===== config.mk =====
export PLATFORM = asap7
export DESIGN_NAME = algo_1r2m_m30_wr_ingress
export DESIGN_NICKNAME = d
export VERILOG_FILES = /design/src/rtl/algo_1r2m_m30_wr_ingress.sv
export SDC_FILE = /design/constraint.sdc
export NUM_CORES = 1
export LEC_CHECK = 0
export BUFFER_PORTS_ARGS = -buffer_cell BUFx4_ASAP7_75t_R
export CAP_MARGIN = 0
export CELL_PAD_IN_SITES_DETAIL_PLACEMENT = 0
export CELL_PAD_IN_SITES_GLOBAL_PLACEMENT = 1
export CORE_MARGIN = 1
export CORE_UTILIZATION = 25
export CORNER = TC
export CTS_BUF_LIST = BUFx8_ASAP7_75t_R
export DETAILED_ROUTE_END_ITERATION = 12
export PLACE_DENSITY = 0.55
export SLEW_MARGIN = 10
export SYNTH_ARGS = -nofsm -noshare
export SYNTH_HDL_FRONTEND = slang
export SYNTH_SLANG_ARGS = --single-unit

===== constraint.sdc =====
# times in ps, capacitances in fF
create_clock -name clk -period 790 [get_ports clk]
set_input_delay 118.5 -clock clk [delete_from_list [all_inputs] [get_ports clk]]
set_output_delay 118.5 -clock clk [all_outputs]
set_load 5 [all_outputs]

===== src/rtl/algo_1r2m_m30_wr_ingress.sv =====
// Write ingress stage for the 1R2M malloc-write memory.
// Each lane buffers write data, issues it to memory and returns allocated addresses.
module algo_1r2m_m30_wr_ingress #(
  parameter int NUMWRPT   = 2,
  parameter int WIDTH     = 32,
  parameter int BITADDR   = 13,
  parameter int FIFODEPTH = 4,
  parameter int BITFIFO   = 2
) (
  input  logic                             clk,
  input  logic                             rst,
  input  logic                             ready,
  input  logic [NUMWRPT-1:0]               in_vld,
  output logic [NUMWRPT-1:0]               in_rdy,
  input  logic [NUMWRPT*WIDTH-1:0]         in_din,
  output logic [NUMWRPT-1:0]               ma_write,
  output logic [NUMWRPT*WIDTH-1:0]         ma_din,
  input  logic [NUMWRPT*BITADDR-1:0]       ma_adr,
  input  logic [NUMWRPT-1:0]               ma_bp,
  output logic [NUMWRPT-1:0]               adr_vld,
  input  logic [NUMWRPT-1:0]               adr_rdy,
  output logic [NUMWRPT*BITADDR-1:0]       adr_out,
  output logic [NUMWRPT*(BITFIFO+1)-1:0]   dcnt,
  output logic [NUMWRPT*(BITFIFO+1)-1:0]   acnt
);

  localparam int CW = BITFIFO + 1;
  localparam logic [CW-1:0]      FULL = CW'(FIFODEPTH);
  localparam logic [CW-1:0]      CONE = CW'(1);
  localparam logic [BITFIFO-1:0] PONE = BITFIFO'(1);

  // Holds in_rdy low until the first edge after reset release
  logic alive;

  always_ff @(posedge clk or negedge rst) begin
    if (!rst) alive <= 1'b0;
    else      alive <= 1'b1;
  end

  for (genvar p = 0; p < NUMWRPT; p++) begin : g_lane
    logic [WIDTH-1:0]   dmem [FIFODEPTH];
    logic [BITADDR-1:0] amem [FIFODEPTH];
    logic [BITFIFO-1:0] dwp, drp, awp, arp;
    logic [CW-1:0]      dc, ac;
    logic               rdy, push, issue, avld, apop;
    logic [WIDTH-1:0]   din;
    logic [BITADDR-1:0] adr;

    assign din   = in_din[p*WIDTH +: WIDTH];
    assign adr   = ma_adr[p*BITADDR +: BITADDR];
    assign rdy   = alive & (dc < FULL);
    assign push  = in_vld[p] & rdy;
    assign issue = ready & ~ma_bp[p] & (dc != '0) & (ac < FULL);
    assign avld  = (ac != '0);
    assign apop  = avld & adr_rdy[p];

    assign in_rdy[p]   = rdy;
    assign ma_write[p] = issue;
    assign adr_vld[p]  = avld;
    assign ma_din[p*WIDTH +: WIDTH] =
      issue ? dmem[drp] : '0;
    assign adr_out[p*BITADDR +: BITADDR] =
      avld ? amem[arp] : '0;
    assign dcnt[p*CW +: CW] = dc;
    assign acnt[p*CW +: CW] = ac;

    // Storage needs no reset; pointers and counts define validity
    always_ff @(posedge clk) begin
      if (push)  dmem[dwp] <= din;
      if (issue) amem[awp] <= adr;
    end

    always_ff @(posedge clk or negedge rst) begin
      if (!rst) begin
        dwp <= '0;
        drp <= '0;
        dc  <= '0;
      end else begin
        if (push)  dwp <= dwp + PONE;
        if (issue) drp <= drp + PONE;
        case ({push, issue})
          2'b10:   dc <= dc + CONE;
          2'b01:   dc <= dc - CONE;
          default: dc <= dc;
        endcase
      end
    end

    always_ff @(posedge clk or negedge rst) begin
      if (!rst) begin
        awp <= '0;
        arp <= '0;
        ac  <= '0;
      end else begin
        if (issue) awp <= awp + PONE;
        if (apop)  arp <= arp + PONE;
        case ({issue, apop})
          2'b10:   ac <= ac + CONE;
          2'b01:   ac <= ac - CONE;
          default: ac <= ac;
        endcase
      end
    end
  end

endmodule


==> results.sh, run 1 <==
export IMPL_fin_tns_setup_ps=0
export IMPL_portBuffers=206
export IMPL_leakage_nw=241
export IMPL_wl_per_cell_um=2.37
export IMPL_core_area_um2=1040
export IMPL_std_cell_rows=119
export IMPL_skew_ps=6.72
export IMPL_ctsLongestPathBuffers=3
export IMPL_post_cts_setup_buffers=0
export IMPL_path_max_fanout=28
export IMPL_ios=207
export IMPL_cts_max_level=2
export IMPL_avgSynthCellArea_um2=0.129
export IMPL_dieArea_um2=1180
export IMPL_layout_commonest_cell="DFFHQNx1"
export IMPL_fp_dieW_um=34.3
export IMPL_grt_max_degree=101
export IMPL_nFillCells=4611
export IMPL_clock_root_buffer="BUFx8"
export IMPL_worst_slack_ps=235
export IMPL_diodes=0
export IMPL_relSlewSlack_pct=16.2
export IMPL_hold_viol=0
export IMPL_routed_wl_m4_um=404
export IMPL_drtIter0Drc=336
export IMPL_endpoint_kind="primary output"
export IMPL_setup_violations=0
export IMPL_layout_nets=2281
export IMPL_tightest_slew_ps=268
export IMPL_min_path_type="input port to async pin"
export IMPL_outcome="finished, final reports clean"
export IMPL_power_switching_w=0.00117
export IMPL_syn_inst=2024
export IMPL_timing_hold_ws_ps=37.1
export IMPL_worstSetupStartpointType="flop"
export IMPL_grt_overflow=0
export IMPL_numCtsBuffers=52
export IMPL_postCtsHoldBufs=0
export IMPL_vdd_drop_max_mv=4.37
export IMPL_vias=17200
export IMPL_crit_slowest_cell="DFFASRHQNx1"
export IMPL_grt_pass1_vias=16000
export IMPL_cts_sinks=389
export IMPL_cts_tree="built"
export IMPL_viasPerCell=6.80
export IMPL_detail_route_antenna_nets=0
export IMPL_routed_wl_m3_mm=2.74
export IMPL_wl_mm=5.98
export IMPL_pwr_share_comb_pct=44.4
export IMPL_timing_fmax_mhz=1800
export IMPL_m2_length_mm=2.54
export IMPL_ys_seq_area_share_pct=44.5
export IMPL_layout_drive_gt1_share_pct=32.7
export IMPL_seqPwrFrac_pct=40.8
export IMPL_pwr_share_clk_pct=14.9
export IMPL_synth_area_um2=261
export IMPL_final_cell_mix="DFFHQNx1, NAND2x1, AO21x1"
export IMPL_yosysUniqueCellTypes=28
export IMPL_crit_chain="BUFx3 > NAND2x1 > OA211x2 > OA21x2 > BUFx4"
export IMPL_maxSlewViolCount=0
export IMPL_grt_use_total_pct=6.01
export IMPL_place_hpwl_mm=3.87
export IMPL_p_total_w=0.00338
export IMPL_rsz0062_at_grt="no"
export IMPL_initial_core_util_pct=25.2
export IMPL_powerDensity_nw_per_um2=11600
export IMPL_place_gp_congestion=0.511
export IMPL_yosysWarnings=1
export IMPL_clock_latency_ps=92
export IMPL_path_class="flop to primary output"
export IMPL_path_clk_slew_ps=15
export IMPL_die_h_um=34.3
export IMPL_worstPathRequired_ps=672
export IMPL_dr_pass1_iters=4
export IMPL_ys_ff_latch=389
export IMPL_fin_crit_sh_pct=70.2
export IMPL_p_int_w=0.00221
export IMPL_grt_pass1_wl_mm=8.97
export IMPL_maxCapViolations=0
export IMPL_area_growth_pct=12.2
export IMPL_drc=0
export IMPL_slowest_delay_ps=153
export IMPL_finalCriticalPeriod_ps=555
export IMPL_pre_cts_slack_ps=292
export IMPL_switching_share_pct=34.5
export IMPL_post_cts_resized=0
export IMPL_cp_arrival_ps=436
synth_stat cells:
library cell	instances	area (um^2)
AND2x2	10	0.875
AND3x1	8	0.700
AND4x1	1	0.102
AND5x1	3	0.350
AO21x1	264	23.1
AOI22x1	2	0.292
BUFx12f	4	1.05
BUFx2	102	7.44
BUFx3	17	1.49
BUFx4f	13	1.52
BUFx6f	18	2.62
DFFASRHQNx1	29	11.0
DFFHQNx1	360	105
INVx1	211	9.23
INVx2	3	0.175
NAND2x1	290	25.4
NOR2x1	256	22.4
NOR2x2	1	0.146
OA211x2	182	21.2
OA21x2	197	20.1
OAI21x1	4	0.467
OR2x2	1	0.0875
OR3x1	20	1.75
OR3x2	2	0.204
OR4x1	1	0.102
TIEHIx1	1	0.0437
XNOR2x2	23	3.69
XOR2x2	1	0.160
cell families after synthesis:
logic type             synth area share (%)
AND/OR/NAND/NOR                        20.0
buffers and inverters                  9.02
other                                0.0168
AO/OA/AOI/OAI                          25.0
XOR/XNOR                               1.48
flip-flops                             44.5
power groups by stage:
| stage | logic [W] | clock network [W] | registers (W) |
|---|---|---|---|
| 4_1_cts | 0.00152 | 0.000517 | 0.00138 |
| 5_1_grt | 0.00159 | 0.000539 | 0.00140 |
| 3_5_place_dp | 0.00151 | 0 | 0.00140 |
| 2_1_floorplan | 0.00130 | 0 | 0.00136 |
| 3_3_place_gp | 0.00151 | 0 | 0.00139 |
| 6_report | 0.00150 | 0.000502 | 0.00138 |
sequential cells by signal, indices dropped and copies added (netlist names):
register     cells
alive            1
g_lane.ac        6
g_lane.dwp       4
g_lane.arp       4
g_lane.awp       4
g_lane.amem    104
g_lane.drp       4
g_lane.dc        6
g_lane.dmem    256
stage by stage:
stage / cell area (um^2) / util [%] / std cells
after floorplan: 262 / - / 2053
after global placement: 280 / 27.0 / 2426
after detailed placement: 280 / 27.0 / 2426
after CTS: 292 / 28.2 / 2522
after global routing: 292 / 28.2 / 2522
final: 292 / 28.2 / 2522
area by class of cell:
class,instances,area (um^2),share of cell area [%]
well taps,298,8.69,2.97
tie cells,30,1.31,0.449
clock inverters,34,1.88,0.643
repair buffers,229,23.2,7.92
inverters,214,9.40,3.22
clock buffers,62,10.8,3.71
multi-input cells,1266,121,41.4
flip-flops and latches,389,116,39.7
critical path: cells and delay by family, from the launching register on:
family	cells	cell delay, ps
DFF	1	153
buffers and inverters	2	108
AOI/OAI and AO/OA	2	61
and+or+nand+nor	1	15
per-layer routing:
metal	track usage, %	share of wire, %	up-vias
M1	-	-	6905
M7	0	0	-
M3	11.6	46	677
M4	1.87	6.8	210
M2	13.8	43	9358
M5	2.26	4.8	2
M6	0	0	0
worst paths after layout:
kind | startpoint | to | slack, ps | depth (start not counted)
min | rst | g_lane[0].awp[0] | 37 | 1
min reg2reg | g_lane[1].dc[0] | g_lane[1].dc[2] | 61 | 1
max reg2reg | alive | g_lane[0].dmem[0][25] | 356 | 6
max in group asynchronous | rst | g_lane[1].ac[2] | 721 | 1
min in group clk | in_din[46] | g_lane[1].dmem[0][14] | 56 | 2
max | g_lane[1].arp[0] | adr_out[18] | 235 | 5
Power figures use the tool's default switching activity.
==> run 2, diff against run 1 <==
==> constraint.sdc (replaced) <==
# times in ps, capacitances in fF
create_clock -name clk -period 577 [get_ports clk]
set_input_delay 86.55 -clock clk [delete_from_list [all_inputs] [get_ports clk]]
set_output_delay 86.55 -clock clk [all_outputs]
set_load 5 [all_outputs]
==> results.sh, run 2 (same netlist as run 1, synthesis figures left out) <==
export IMPL_outcome="finished, final reports clean"
export IMPL_grt_max_degree=100
export IMPL_drtIter0Drc=309
export IMPL_cts_sinks=389
export IMPL_clock_root_buffer="BUFx8"
export IMPL_finalCriticalPeriod_ps=510
export IMPL_path_clk_slew_ps=15
export IMPL_final_cell_mix="DFFHQNx1, NAND2x1, AO21x1"
export IMPL_powerDensity_nw_per_um2=15900
export IMPL_numCtsBuffers=51
export IMPL_skew_ps=5.49
export IMPL_cp_arrival_ps=423
export IMPL_grt_pass1_wl_mm=9.10
export IMPL_relSlewSlack_pct=20.0
export IMPL_initial_core_util_pct=25.2
export IMPL_crit_chain="BUFx6f > BUFx24 > OA211x2 > OA21x2 > BUFx4"
export IMPL_dieArea_um2=1180
export IMPL_setup_violations=0
export IMPL_layout_nets=2283
export IMPL_layout_commonest_cell="DFFHQNx1"
export IMPL_dr_pass1_iters=4
export IMPL_pre_cts_slack_ps=155
export IMPL_slowest_delay_ps=73
export IMPL_largest_register_ffs=256
export IMPL_die_h_um=34.3
export IMPL_rsz0062_at_grt="no"
export IMPL_endpoint_kind="primary output"
export IMPL_detail_route_antenna_nets=0
export IMPL_ios=207
export IMPL_vdd_drop_max_mv=5.73
export IMPL_routed_wl_m3_mm=2.72
export IMPL_min_path_type="input port to async pin"
export IMPL_area_growth_pct=12.8
export IMPL_worstSetupStartpointType="flop"
export IMPL_core_area_um2=1040
export IMPL_crit_buf_inv=3
export IMPL_multi_input_area_um2=121
export IMPL_cts_max_level=2
export IMPL_std_cell_rows=119
export IMPL_maxCapViolations=0
export IMPL_ctsLongestPathBuffers=3
export IMPL_wl_mm=6.07
export IMPL_maxSlewViolCount=0
export IMPL_critical_path_top_delay_family="buffers and inverters"
export IMPL_grt_pass1_vias=16000
export IMPL_leakage_nw=245
export IMPL_vias=17100
export IMPL_p_total_w=0.00467
export IMPL_portBuffers=206
export IMPL_path_max_fanout=57
export IMPL_diodes=0
export IMPL_worst_slack_ps=67.1
export IMPL_wl_per_cell_um=2.41
export IMPL_fp_dieW_um=34.3
export IMPL_fin_tns_setup_ps=0
export IMPL_fin_crit_sh_pct=88.4
export IMPL_path_class="flop to primary output"
export IMPL_timing_fmax_mhz=1960
export IMPL_drc=0
export IMPL_routed_wl_m4_um=389
export IMPL_post_cts_setup_buffers=0
export IMPL_timing_hold_ws_ps=24.5
export IMPL_layout_drive_gt1_share_pct=32.7
export IMPL_m2_length_mm=2.62
export IMPL_tightest_slew_ps=256
export IMPL_reg_top3="g_lane.dmem (256), g_lane.amem (104)"
export IMPL_crit_slowest_cell="OA211x2"
export IMPL_place_gp_congestion=0.519
export IMPL_place_hpwl_mm=3.92
export IMPL_postCtsHoldBufs=1
export IMPL_viasPerCell=6.78
export IMPL_hold_viol=0
export IMPL_cts_tree="built"
export IMPL_seq_area_um2=116
export IMPL_grt_overflow=0
export IMPL_clock_latency_ps=91
export IMPL_post_cts_resized=0
export IMPL_grt_use_total_pct=6.12
export IMPL_nFillCells=4646
export IMPL_worstPathRequired_ps=490
export IMPL_largest_register="g_lane.dmem"
[run 2: cell types whose count changed in the layout (fill, tap and decap cells not counted)]
cell    change
BUFx24      +1
BUFx3       -7
BUFx6f      +8
INVx3       -1
BUFx2       +1
BUFx8       +7
INVx2       -7
INVx4       -1
[run 2: area by class of cell]
type | count | area share, %
clock buffer | 69 | 4.10
tap | 298 | 2.95
timing repair buffer | 232 | 8.23
sequential | 389 | 39.4
inverter | 214 | 3.20
tie | 30 | 0.446
clock inverter | 25 | 0.446
multi-input combinational | 1266 | 41.2
[run 2: metal layers]
metal / GRT usage (%) / vias up / part of all wire (%)
M6: 0 / 0 / 0
M3: 11.5 / 617 / 45
M5: 2.59 / 2 / 5.7
M2: 14.1 / 9359 / 43
M7: 0 / - / 0
M4: 1.90 / 210 / 6.4
M1: - / 6908 / -
[run 2: worst paths after layout]
kind	startpoint	end	slack, ps	depth (start not counted)
setup / recovery	g_lane[1].drp[0]	ma_din[35]	67	5
hold / removal	rst	g_lane[0].arp[0]	25	2
setup reg to reg	alive	g_lane[0].dmem[0][6]	210	6
hold reg to reg	g_lane[1].dc[0]	g_lane[1].dc[2]	66	1
max in group asynchronous	rst	g_lane[1].arp[1]	522	2
min in group clk	in_din[12]	g_lane[0].dmem[2][12]	26	2
[run 2: metrics by stage]
stage / std cells / utilization (%) / area [um^2]
detailed placement: 2427 / 27.1 / 280
CTS: 2522 / 28.4 / 294
global placement: 2427 / 27.1 / 280
floorplan: 2053 / - / 262
finish: 2523 / 28.4 / 294
global route: 2523 / 28.4 / 294
[run 2: power by group]
part	leakage [nW]	total, W	internal [W]	switching (W)
clock	17.5	0.000717	0.000412	0.000306
sequential	87.4	0.00187	0.00155	0.000329
combinational	140	0.00208	0.00112	0.000961
total	245	0.00467	0.00308	0.00160
